$ cat src/rtl/cc1200_apb_master.sv
// Command/response to APB requester bridge. It runs one transfer at a time with an
// optional wait-state timeout and a saturating error counter.
module cc1200_apb_master #(
    parameter int unsigned TIMEOUT_CYCLES = 16
) (
    input  logic        clk,
    input  logic        rst,
    input  logic        cmd_valid,
    output logic        cmd_ready,
    input  logic        cmd_write,
    input  logic [31:0] cmd_addr,
    input  logic [31:0] cmd_wdata,
    output logic        rsp_valid,
    input  logic        rsp_ready,
    output logic [31:0] rsp_rdata,
    output logic        rsp_err,
    output logic        rsp_timeout,
    output logic [31:0] APB_M_0_paddr,
    output logic        APB_M_0_psel,
    output logic        APB_M_0_penable,
    output logic        APB_M_0_pwrite,
    output logic [31:0] APB_M_0_pwdata,
    input  logic [31:0] APB_M_0_prdata,
    input  logic        APB_M_0_pready,
    input  logic        APB_M_0_pslverr,
    output logic [15:0] err_count
);

    typedef enum logic [1:0] {IDLE, SETUP, ACCESS, RESP} state_e;

    localparam logic [15:0] TIMEOUT_LIMIT = 16'(TIMEOUT_CYCLES);
    localparam bit          TIMEOUT_EN    = (TIMEOUT_CYCLES != 0);

    state_e      state_q, state_d;
    logic        cmd_ready_q, cmd_ready_d;
    logic [31:0] paddr_q, paddr_d;
    logic [31:0] pwdata_q, pwdata_d;
    logic        pwrite_q, pwrite_d;
    logic        psel_q, psel_d;
    logic        penable_q, penable_d;
    logic        rsp_valid_q, rsp_valid_d;
    logic [31:0] rsp_rdata_q, rsp_rdata_d;
    logic        rsp_err_q, rsp_err_d;
    logic        rsp_timeout_q, rsp_timeout_d;
    logic [15:0] err_count_q, err_count_d;
    logic [15:0] wait_cnt_q, wait_cnt_d;
    logic [15:0] wait_inc;

    assign wait_inc = wait_cnt_q + 16'd1;

    always_comb begin
        // NOTE: every _d takes its hold value first so no path through the case infers a latch.
        state_d       = state_q;
        paddr_d       = paddr_q;
        pwdata_d      = pwdata_q;
        pwrite_d      = pwrite_q;
        psel_d        = psel_q;
        penable_d     = penable_q;
        rsp_valid_d   = rsp_valid_q;
        rsp_rdata_d   = rsp_rdata_q;
        rsp_err_d     = rsp_err_q;
        rsp_timeout_d = rsp_timeout_q;
        wait_cnt_d    = wait_cnt_q;
        err_count_d   = err_count_q;

        unique case (state_q)
            IDLE: begin
                if (cmd_valid && cmd_ready_q) begin
                    paddr_d    = cmd_addr;
                    pwdata_d   = cmd_wdata;
                    pwrite_d   = cmd_write;
                    psel_d     = 1'b1;
                    penable_d  = 1'b0;
                    wait_cnt_d = 16'd0;
                    state_d    = SETUP;
                end
            end
            SETUP: begin
                penable_d = 1'b1;
                state_d   = ACCESS;
            end
            ACCESS: begin
                // A completing pready wins over a timeout expiring on the same cycle.
                if (APB_M_0_pready) begin
                    psel_d        = 1'b0;
                    penable_d     = 1'b0;
                    rsp_valid_d   = 1'b1;
                    rsp_rdata_d   = pwrite_q ? 32'd0 : APB_M_0_prdata;
                    rsp_err_d     = APB_M_0_pslverr;
                    rsp_timeout_d = 1'b0;
                    state_d       = RESP;
                end else if (TIMEOUT_EN && (wait_inc == TIMEOUT_LIMIT)) begin
                    psel_d        = 1'b0;
                    penable_d     = 1'b0;
                    rsp_valid_d   = 1'b1;
                    rsp_rdata_d   = 32'd0;
                    rsp_err_d     = 1'b1;
                    rsp_timeout_d = 1'b1;
                    wait_cnt_d    = wait_inc;
                    state_d       = RESP;
                end else if (wait_cnt_q != 16'hFFFF) begin
                    wait_cnt_d = wait_inc;
                end
            end
            RESP: begin
                if (rsp_ready) begin
                    rsp_valid_d = 1'b0;
                    state_d     = IDLE;
                end
            end
            default: state_d = IDLE;
        endcase

        if ((state_q == ACCESS) && (state_d == RESP) && rsp_err_d && (err_count_q != 16'hFFFF)) begin
            err_count_d = err_count_q + 16'd1;
        end
    end

    // cmd_ready is registered, so it first rises on the edge that lands in IDLE.
    assign cmd_ready_d = (state_d == IDLE);

    always_ff @(posedge clk) begin
        // NOTE: state registers use non-blocking assignment so every flop samples pre-edge values.
        if (rst) begin
            state_q       <= IDLE;
            cmd_ready_q   <= 1'b0;
            paddr_q       <= 32'd0;
            pwdata_q      <= 32'd0;
            pwrite_q      <= 1'b0;
            psel_q        <= 1'b0;
            penable_q     <= 1'b0;
            rsp_valid_q   <= 1'b0;
            rsp_rdata_q   <= 32'd0;
            rsp_err_q     <= 1'b0;
            rsp_timeout_q <= 1'b0;
            err_count_q   <= 16'd0;
            wait_cnt_q    <= 16'd0;
        end else begin
            state_q       <= state_d;
            cmd_ready_q   <= cmd_ready_d;
            paddr_q       <= paddr_d;
            pwdata_q      <= pwdata_d;
            pwrite_q      <= pwrite_d;
            psel_q        <= psel_d;
            penable_q     <= penable_d;
            rsp_valid_q   <= rsp_valid_d;
            rsp_rdata_q   <= rsp_rdata_d;
            rsp_err_q     <= rsp_err_d;
            rsp_timeout_q <= rsp_timeout_d;
            err_count_q   <= err_count_d;
            wait_cnt_q    <= wait_cnt_d;
        end
    end

    assign cmd_ready       = cmd_ready_q;
    assign rsp_valid       = rsp_valid_q;
    assign rsp_rdata       = rsp_rdata_q;
    assign rsp_err         = rsp_err_q;
    assign rsp_timeout     = rsp_timeout_q;
    assign APB_M_0_paddr   = paddr_q;
    assign APB_M_0_psel    = psel_q;
    assign APB_M_0_penable = penable_q;
    assign APB_M_0_pwrite  = pwrite_q;
    assign APB_M_0_pwdata  = pwdata_q;
    assign err_count       = err_count_q;

endmodule

$ cat config.mk
export PLATFORM = ihp-sg13g2
export DESIGN_NAME = cc1200_apb_master
export DESIGN_NICKNAME = d
export VERILOG_FILES = /design/src/rtl/cc1200_apb_master.sv
export SDC_FILE = /design/constraint.sdc
export NUM_CORES = 1
export LEC_CHECK = 0
export ABC_AREA = 0
export BUFFER_PORTS_ARGS = -buffer_cell sg13g2_buf_4
export CAP_MARGIN = 15
export CORE_MARGIN = 22
export CORE_UTILIZATION = 47
export CTS_CLUSTER_DIAMETER = 80
export DETAILED_ROUTE_END_ITERATION = 8
export GPL_TIMING_DRIVEN = 0
export PLACE_DENSITY = 0.75
export SETUP_SLACK_MARGIN = 0.3
export SYNTH_ARGS = -nofsm -noshare
export SYNTH_HDL_FRONTEND = slang
export SYNTH_SLANG_ARGS = --single-unit
$ cat constraint.sdc
create_clock -name clk -period 1.54 [get_ports clk]
set_clock_uncertainty 0.2 [all_clocks]
set_input_delay 0.077 -clock clk [delete_from_list [all_inputs] [get_ports clk]]
set_output_delay 0.077 -clock clk [all_outputs]
set_load 0.01 [all_outputs]
== Word-level counts from Yosys, hierarchy flattened ==
Cells that the tools add are included.
Storage, ports and cells
  logic and storage cells: 70
  output and inout bits: 119
  input bits: 103
  flip-flop bits (word level): 137
Cells by class
  reduce and logical (&&, ||, !) cells: 16
  add/subtract/negate cells: 2
  multiplexer cells: 27
  equal/unequal tests: 12
Operator list (number)
  32-bit 2-to-1 mux: 3
  16-bit 2-to-1 mux: 4
  16-bit by 1-bit adder with 16-bit output (second input constant): 2
  16-bit != test (second input constant): 2
  16-bit case mux with 2 select lines: 1
  16-bit by 5-bit == test with 1-bit output (second input constant): 1
  1-bit 2-to-1 mux: 11
  3-bit AND reduction: 3
  2-bit 2-to-1 mux: 4
  2-bit case mux with 4 select lines: 1
  2-bit == test (second input constant): 3
  2-bit != test (second input constant): 3
  3-bit != test (second input constant): 2
  2-bit nonzero test: 3
  1-bit logical AND: 4
  2-bit zero test: 2
  1-bit case mux with 2 select lines: 2
  2-bit AND reduction: 2
  4-bit AND reduction: 1
  1-bit case mux with 3 select lines: 1
  3-bit nonzero test: 1
  2-bit by 1-bit == test with 1-bit output (second input constant): 1

== Depth between registers and ports, before layout ==
Gate-level depths: netlist of run 1.
  depth after elaboration: 9
  depth in mapped cells: 9
  mapped depth without buffers: 6

== Worst setup path after synthesis of run 1 ==
No wires, ideal clock.
  path kind: flip-flop to flip-flop
  from: register wait_cnt_q[5]
  to: register rsp_rdata_q[22] (netlist: rsp_rdata[22])
  data required time: 1.218 ns
  period minus slack after synthesis: 1.685 ns
  setup time: 0.122 ns
  stages on the path, launching flop included: 10
  slack: -0.145 ns
  path buffers: 4
  arrival: 1.363 ns
  cells stage by stage: dfrbpq_1 -> buf_16 -> nand4_1 -> nor4_2 -> mux2_2 -> a21oi_1 -> buf_4 -> buf_4 -> buf_4 -> o21ai_1
Between the ends
  word-level cells in the longest chain between the ends: 4
RTL lines
  start: declaration: line 46  | logic [15:0] wait_cnt_q, wait_cnt_d;
  start signal: assignment: line 151  | wait_cnt_q <= wait_cnt_d;
  16-bit by 1-bit adder with 16-bit output: line 49  | assign wait_inc = wait_cnt_q + 16'd1;
  16-bit by 5-bit == test with 1-bit output: line 92  | end else if (TIMEOUT_EN && (wait_inc == TIMEOUT_LIMIT)) begin
  2-bit nonzero test (no line)
  2-bit AND reduction (no line)
  end signal: assignment: line 147  | rsp_rdata_q <= rsp_rdata_d;
  end: declaration: line 42  | logic [31:0] rsp_rdata_q, rsp_rdata_d;
No other way between the ends.
A chain may end at the register's enable or synchronous reset.

== Final worst setup path of run 1 ==
  from: register wait_cnt_q[7]
  to: register rsp_rdata_q[24] (netlist: rsp_rdata[24])
The elaborated chain is that of the path after synthesis.

==> flow_summary.ini, run 1 <==
[min_path]
hold_class = input port to flop
hold_start = cmd_wdata[24]

[finish]
n_antenna_cell = 0
num-fill-cells = 432
area_growth_pct = 91.6
finalNetCount = 1424
mostFrequentLayoutCells = buf_4, tiehi, dfrbpq_1
final_core_util_pct = 91.9
multi_input_area_um2 = 5080
drive_gt1_share_pct = 39.9
layout_commonest_cell = buf_4
ff_latch_area_um2 = 6720
final-instance-count-excl-fill = 1328

[synthesis]
ys_types = 36
syn_inst = 695
ys_warn_count = 1
netlist_area_um2 = 11700
synth_compound_area_share_pct = 12.6
postSynthAreaPerCell_um2 = 16.9
synth_comb_area_leader = simple AND/OR/NAND/NOR gates
ys_seq_area_share_pct = 57.2
yosys_register_bits = 137
yosys.area_share.simple_pct = 23.9
synth-xor-area-share_pct = 0
synth.area.mux_share_pct = 1.10

[sta]
relSlewSlack_pct = 78.9
postLayoutSetupSlackWorst_ps = -959
slew_violations = 0
period_share_pct = 162
drv_fanout = 1
min_period_ps = 2500
finalHoldViolations = 0
rsz0062_at_grt = true
setup_viol = 70
worst_slew_pin_slew_ps = 529
whs_ps = 43.7
max_freq_mhz = 400

[critical_path]
startpoint_type = flop
critical_path.max_fanout = 8
critPathTopFamily = simple AND/OR/NAND/NOR gates
crit_chain = nand4_1 -> nor4_2 -> buf_1 -> buf_1 -> mux2_2 -> a21oi_2 -> buf_8 -> buf_16 -> buf_16 -> buf_16 -> buf_16 -> nand3b_1 -> o21ai_1
timing.rr.start = wait_cnt_q[7]
critPathRequiredTime_ps = 1500
r2r-end = rsp_rdata[24]
crit_end = rsp_rdata[24]
rr_worst_depth = 13
cp_slowest_cell = nor4_2
crit_start = wait_cnt_q[7]
crit_type = flop to flop
reg2reg_setup_slack_ps = -960
path_common_cell = buf_16
crit_arrival_ps = 2460
crit_cells = 13
crit_path_end_kind = flop
cp.buffers_inverters = 7
critPathMaxStageDelay_ps = 250

[global_route]
grt_pass1_wl_mm = 59.5
grt_pass1_vias = 7552
overflow = 0
grt.total_usage_pct = 12.9
antenna_found_initial = 0
grt_max_degree = 17

[clock_tree]
htree_levels = 5
cts_tree = built
cts_buffers = 49
root_buffer = buf_8
insertion_delay_ps = 380
clk_path_buf_depth = 3
clk_pin_slew_ps = 40
cts.sinks = 137

[placed_design]
gp_congestion = 0.592
dp.cells = 1095
io_buffers = 220
place_ws_ps = -682
dp.final_hpwl_mm = 24.0

[detailed_routing]
wirelength_mm = 53.5
remaining_drc_errors = 0
vias = 8738
postRouteAntennaNets = 0
viasPerCell = 6.58
avgRoutedWirePerCell_um = 40.3
drt_pre_antenna_iters = 5
drt_iter0_markers = 1140

[die]
start_util_pct = 48.0
tap_cells = 0
ios = 222
die_area_um2 = 40800
die_h_um = 202
row_count = 41
fp.dieW_um = 202
core_um2 = 24500

[status]
status = complete, but fails checks
violations = max-fanout violations, negative setup slack

[run]
cap_viol_max_count = 0

[power_and_ir_drop]
p_total_mw = 11.1
power_density_nw_per_um2 = 493
irDropWorstVdd_mv = 6.77
p_leak_nw = 450
[power by group]
part	switching, mW	total [mW]	internal (mW)
Sequential	0.0638	5.04	4.98
Clock	1.55	4.65	3.10
Combinational	0.612	1.39	0.778
[kinds of logic after synthesis]
group,Yosys count
other,1
AO/OA/AOI/OAI,159
flip-flops,137
AND/OR/NAND/NOR,320
buffers and inverters,71
multiplexers,7
[cells in the mapped netlist]
master | count | area (um2)
buf_8 | 1 | 23.6
nor4_2 | 4 | 87.1
nand4_1 | 10 | 109
nor2_2 | 1 | 10.9
o21ai_1 | 52 | 472
nor2b_2 | 1 | 12.7
or3_1 | 3 | 38.1
a21oi_1 | 100 | 907
nand3b_1 | 39 | 495
and2_1 | 8 | 72.6
inv_1 | 15 | 81.6
mux2_2 | 1 | 20.0
nand2_1 | 174 | 1260
or2_1 | 1 | 9.07
nor3_2 | 1 | 16.3
dlygate4sd2_1 | 1 | 14.5
nor2b_1 | 6 | 54.4
nand3_1 | 13 | 118
buf_16 | 1 | 45.4
or3_2 | 1 | 14.5
nor3_1 | 13 | 118
nand2b_1 | 5 | 45.4
buf_1 | 37 | 269
tiehi | 1 | 7.26
a21oi_2 | 4 | 58.1
nor4_1 | 3 | 32.7
dfrbpq_1 | 137 | 6710
and4_1 | 3 | 43.5
a21o_1 | 1 | 12.7
a221oi_1 | 2 | 29.0
mux2_1 | 6 | 109
buf_4 | 4 | 58.1
and3_1 | 3 | 38.1
nor2_1 | 30 | 218
buf_2 | 12 | 109
or4_1 | 1 | 14.5
[worst register-to-register path, delay by kind of cell, from the launching register on]
family	cells	stage delay (ps)
simple gates	3	640
buf+inv	7	620
flops	1	240
mux	1	220
compound gates	2	350
[worst min-delay path by stage]
stage,to,slack [ps],cells after the start
floorplan,rsp_rdata[0],-20,2
global placement,rsp_rdata[4],50,3
detailed placement,rsp_rdata[22],50,3
CTS,APB_M_0_penable,-3,7
global route,APB_M_0_paddr[19],30,4
finish,APB_M_0_pwdata[24],40,4
[state kept, by name, summed over array words and instances, names as in the netlist]
register / count
rsp_rdata: 32
APB_M_0_penable: 1
APB_M_0_pwrite: 1
wait_cnt_q: 16
APB_M_0_pwdata: 32
err_count: 16
state_q: 2
APB_M_0_paddr: 32
cmd_ready: 1
rsp_timeout: 1
rsp_valid: 1
APB_M_0_psel: 1
rsp_err: 1
[timing repair]
action / 4_1_cts / 5_1_grt
setup endpoints to repair: 131 / 134
endpoints found under the hold margin: 107 / 0
hold buffers: 102 / 0
pin swaps: 20 / 62
resized for setup: 174 / 172
setup buffers: 45 / 28
[layout make-up]
| cell class | count | share of cell area (%) |
|---|---|---|
| tie | 137 | 4.42 |
| clock buffer | 49 | 6.69 |
| timing repair buffer | 439 | 30.7 |
| clock inverter | 9 | 0.218 |
| multi-input combinational | 486 | 22.6 |
| inverter | 15 | 0.363 |
| buffer | 56 | 5.16 |
| sequential | 137 | 29.9 |
[stage by stage]
step | cell area [um2] | setup TNS [ps]
floorplan | 12800 | -2390
global placement | 16000 | -13510
detailed placement | 16300 | -29580
CTS | 21100 | -16640
global route | 22500 | -42910
finish | 22500 | -37810
[per-layer routing]
layer / share of wire, % / GRT usage (%) / vias up / wire (um)
Metal1: - / - / 3587 / -
Metal2: 49 / 36.2 / 4290 / 26100
Metal3: 37 / 16.8 / 834 / 19500
Metal4: 14 / 0.978 / 27 / 7680
Metal5: 0.37 / 0 / - / 199
Power figures use the tool's default switching activity.
==> run 2: changes to the inputs <==
RECOVER_POWER = 100   (was not set)
==> flow_summary.ini, run 2 (synthesis results as in run 1) <==
[status]
violations = max-fanout violations, negative setup slack
status = complete, but fails checks

[global_route]
overflow = 0
grt_pass1_vias = 7552
antenna_found_initial = 0
grt_pass1_wl_mm = 59.5
grt_max_degree = 17
grt.total_usage_pct = 12.9

[clock_tree]
clk_pin_slew_ps = 40
insertion_delay_ps = 380
cts.sinks = 137
root_buffer = buf_8
htree_levels = 5
clk_path_buf_depth = 3
cts_buffers = 49
cts_tree = built

[critical_path]
crit_arrival_ps = 2470
critical_path.max_fanout = 8
path_common_cell = buf_16
critPathTopFamily = simple AND/OR/NAND/NOR gates
critPathMaxStageDelay_ps = 260
startpoint_type = flop
cp_slowest_cell = nor4_2
crit_chain = nand3_1 -> nor4_2 -> buf_1 -> buf_1 -> mux2_2 -> a21oi_2 -> buf_8 -> buf_16 -> buf_16 -> buf_16 -> buf_16 -> nand3b_1 -> o21ai_1
critPathRequiredTime_ps = 1500
crit_type = flop to flop
crit_path_end_kind = flop
cp.buffers_inverters = 7

[finish]
drive_gt1_share_pct = 29.7
num-fill-cells = 557
area_growth_pct = 84.0
layout_commonest_cell = buf_1
n_antenna_cell = 0
finalNetCount = 1424
mostFrequentLayoutCells = buf_1, tiehi, dfrbpq_1

[placed_design]
io_buffers = 220
gp_congestion = 0.592
place_ws_ps = -682
dp.final_hpwl_mm = 24.0

[die]
fp.dieW_um = 202
row_count = 41
start_util_pct = 48.0
core_um2 = 24500
die_area_um2 = 40800
ios = 222
tap_cells = 0
die_h_um = 202

[sta]
slew_violations = 0
min_period_ps = 2500
postLayoutSetupSlackWorst_ps = -965
drv_fanout = 1
period_share_pct = 163
finalHoldViolations = 0
relSlewSlack_pct = 79.0
worst_slew_pin_slew_ps = 525
max_freq_mhz = 399
setup_viol = 118
rsz0062_at_grt = true

[run]
cap_viol_max_count = 0

[min_path]
hold_class = input port to flop

[detailed_routing]
wl_metal3_mm = 19.8
postRouteAntennaNets = 0
avgRoutedWirePerCell_um = 40.4
viasPerCell = 6.59
remaining_drc_errors = 0
drt_pre_antenna_iters = 7
drt_iter0_markers = 1235
wl_metal2_mm = 26.0
highest_layer = Metal5
vias = 8755
metal4_length_mm = 7.64
wirelength_mm = 53.6

[power_and_ir_drop]
p_total_mw = 11.0
irDropWorstVdd_mv = 6.11
power_density_nw_per_um2 = 508
p_leak_nw = 462
[run 2: cell types whose count changed in the layout (fill, tap and decap cells not counted)]
cell and change:
buf_8 -1, buf_16 -2, buf_1 +108, buf_2 -1, dlygate4sd2_1 +20, buf_4 -124, a21oi_1 +8, a21oi_2 -8
[run 2: worst reg2reg max path, delay by kind of cell (launching register included)]
kind	cells	stage delay (ps)
and+or+nand+nor	3	660
buffers and inverters	7	620
AOI/OAI and AO/OA	2	340
DFF	1	250
muxes	1	220
[run 2: final cells by class]
| class | instances | area, um2 | area share [%] |
|---|---|---|---|
| buffer | 56 | 1110 | 5.13 |
| clock buffer | 49 | 1500 | 6.97 |
| clock inverter | 9 | 49.0 | 0.227 |
| inverter | 15 | 81.6 | 0.378 |
| multi-input combinational | 486 | 5040 | 23.3 |
| sequential | 137 | 6720 | 31.1 |
| tie | 137 | 994 | 4.61 |
| timing repair buffer | 439 | 6100 | 28.2 |
[run 2: where the power goes]
part	switching, mW	internal [mW]
sequential	0.0582	4.98
clock	1.55	3.10
combinational	0.604	0.693
total	2.21	8.77
[run 2: worst paths after layout]
check,slack [ps],cells after the start,start,to
worst max-delay path,-960,13,wait_cnt_q[12],rsp_rdata[24]
worst min-delay path,40,4,cmd_wdata[24],APB_M_0_pwdata[24]
worst max register to register,-960,13,wait_cnt_q[12],rsp_rdata[24]
worst min register to register,100,2,rsp_rdata[2],rsp_rdata[2]
[run 2: what timing repair did]
item	4_1_cts	5_1_grt
setup endpoints to repair	131	134
gates cloned	0	0
setup buffers	45	28
pin swaps	20	62
gates resized for setup	174	172
endpoints found under the hold margin	107	0
hold buffers	102	0
[run 2: per-layer routing]
layer | vias to the layer above | global-route usage (%)
Metal1 | 3586 | -
Metal2 | 4304 | 36.2
Metal3 | 840 | 16.8
Metal4 | 25 | 0.978
Metal5 | - | 0
[run 2: stage by stage]
stage | TNS [ps] | area [um2] | std cells | util (%) | hold slack (ps)
after global placement | -13510 | 16000 | 1051 | 65.3 | 46.0
after detailed placement | -29580 | 16300 | 1095 | 66.6 | 48.2
after CTS | -16640 | 21100 | 1300 | 86.1 | -2.75
after global routing | -47790 | 21600 | 1328 | 88.2 | 28.5
after floorplan | -2390 | 12800 | 831 | - | -17.9
final | -41020 | 21600 | 1328 | 88.2 | 43.7
==> run 3: changes to the inputs <==
RECOVER_POWER = 25   (was 100)
==> flow_summary.ini, run 3 (synthesis results as in run 1) <==
[critical_path]
crit_type = flop to flop
cp_slowest_cell = nor4_2
cp.buffers_inverters = 7
crit_arrival_ps = 2480
timing.rr.start = wait_cnt_q[7]
critical_path.max_fanout = 8
reg2reg_setup_slack_ps = -990
crit_chain = nand4_1 -> nor4_2 -> buf_1 -> buf_1 -> mux2_2 -> a21oi_2 -> buf_8 -> buf_16 -> buf_16 -> buf_16 -> buf_16 -> nand3b_1 -> o21ai_1
critPathMaxStageDelay_ps = 260
critPathTopFamily = simple AND/OR/NAND/NOR gates
critPathRequiredTime_ps = 1500
rr_worst_depth = 13
r2r-end = rsp_rdata[24]
crit_path_end_kind = flop
startpoint_type = flop
path_common_cell = buf_16

[global_route]
grt_pass1_vias = 7552
grt_max_degree = 17
antenna_found_initial = 0
use_metal4_pct = 0.978
overflow = 0
gr-usage-metal3_pct = 16.8
grt_util_metal2_pct = 36.2
grt.total_usage_pct = 12.9
grt_pass1_wl_mm = 59.5
top_usage_layer = Metal2

[finish]
layout_commonest_cell = buf_4
final_core_util_pct = 90.7
mostFrequentLayoutCells = buf_4, tiehi, dfrbpq_1
drive_gt1_share_pct = 36.4
finalNetCount = 1424
area_growth_pct = 89.1
finalInstanceArea_um2 = 22200
n_antenna_cell = 0
final-instance-count-excl-fill = 1328

[clock_tree]
htree_levels = 5
cts_buffers = 49
clk_path_buf_depth = 3
clk_pin_slew_ps = 40
cts_tree = built
insertion_delay_ps = 380
cts.sinks = 137
root_buffer = buf_8

[status]
violations = max-fanout violations, negative setup slack
status = complete, but fails checks

[placed_design]
gp_congestion = 0.592
dpl-instance-area_um2 = 16300
dp.final_hpwl_mm = 24.0
io_buffers = 220
dp.cells = 1095

[sta]
slew_violations = 0
period_share_pct = 164
postLayoutSetupSlackWorst_ps = -985
min_period_ps = 2530
worst_slew_pin_slew_ps = 514
rsz0062_at_grt = true
setup_viol = 70
max_freq_mhz = 396
relSlewSlack_pct = 79.5
finalHoldViolations = 0
whs_ps = 44.7
drv_fanout = 1

[die]
fp.dieW_um = 202
start_util_pct = 48.0
row_count = 41
core_um2 = 24500
die_area_um2 = 40800
tap_cells = 0
die_h_um = 202
ios = 222

[power_and_ir_drop]
combPwrFrac_pct = 12.3
power_frac_seq_pct = 45.6
intPower_mw = 8.83
p_switching_mw = 2.23
p_leak_nw = 455
pwr-share-clk_pct = 42.1
power_density_nw_per_um2 = 498
irDropWorstVdd_mv = 6.84
p_total_mw = 11.1
sw_frac_of_total_pct = 20.1

[detailed_routing]
postRouteAntennaNets = 0
viasPerCell = 6.60
drt_iter0_markers = 1118
remaining_drc_errors = 0
avgRoutedWirePerCell_um = 40.2
wirelength_mm = 53.4
vias = 8762
drt_pre_antenna_iters = 5

[run]
cap_viol_max_count = 0

[min_path]
hold_end = APB_M_0_pwdata[24]
hold_start = cmd_wdata[24]
worstHoldPathCells = 4
hold_class = input port to flop
## run 3: changes by cell type in the layout (fill, tap and decap cells not counted), moves of 2 or more
cell and change:
a21oi_1 -8, a21oi_2 +8, buf_1 -68, buf_16 +2
buf_4 +78, dlygate4sd2_1 -14
## run 3: timing repair
item,4_1_cts,5_1_grt
hold endpoints to repair,107,0
setup buffers,45,28
hold buffers,102,0
pin swaps,20,62
endpoints found under the setup margin,131,134
resized for setup,174,172
## run 3: worst min-delay path, delay by kind of cell
family / cells / cell delay, ps
buffers and inverters: 2 / 440
and+or+nand+nor: 1 / 40
AOI/OAI and AO/OA: 1 / 40
## run 3: layout make-up
cell class,count,area [um2]
clock buffer,49,1500
clock inverter,9,49.0
tie,137,994
multi-input combinational,486,5080
fill,470,2280
timing repair buffer,439,6600
buffer,56,1160
inverter,15,81.6
sequential,137,6720
## run 3: worst max path at each step
stage                              from              to  cells after the start
after floorplan           wait_cnt_q[0]    err_count[6]                      8
after global placement    wait_cnt_q[0]    err_count[6]                      8
after global routing      wait_cnt_q[8]   rsp_rdata[24]                     13
final                     wait_cnt_q[7]   rsp_rdata[24]                     13
after detailed placement  wait_cnt_q[0]       rsp_valid                     11
after CTS                 wait_cnt_q[5]  wait_cnt_q[14]                     20
## run 3: metal layers
layer	wire length (um)	vias up	share of wire, %
Metal5	133	-	0.25
Metal3	19700	823	37
Metal1	-	3584	-
Metal4	7300	18	14
Metal2	26300	4337	49
## run 3: per-stage QoR
step | setup slack [ps] | TNS, ps
3_5_place_dp | -682 | -29580
6_report | -985 | -38100
3_3_place_gp | -274 | -13510
4_1_cts | -358 | -16640
5_1_grt | -1010 | -42910
2_1_floorplan | -61.9 | -2390
## run 3: power by group through the flow
stage | logic, mW | registers, mW | clock network (mW)
floorplan | 0.273 | 5.07 | 0
finish | 1.36 | 5.04 | 4.65
CTS | 1.08 | 5.02 | 4.43
detailed placement | 0.698 | 5.06 | 0
global placement | 0.658 | 5.05 | 0
global route | 1.42 | 5.04 | 4.78
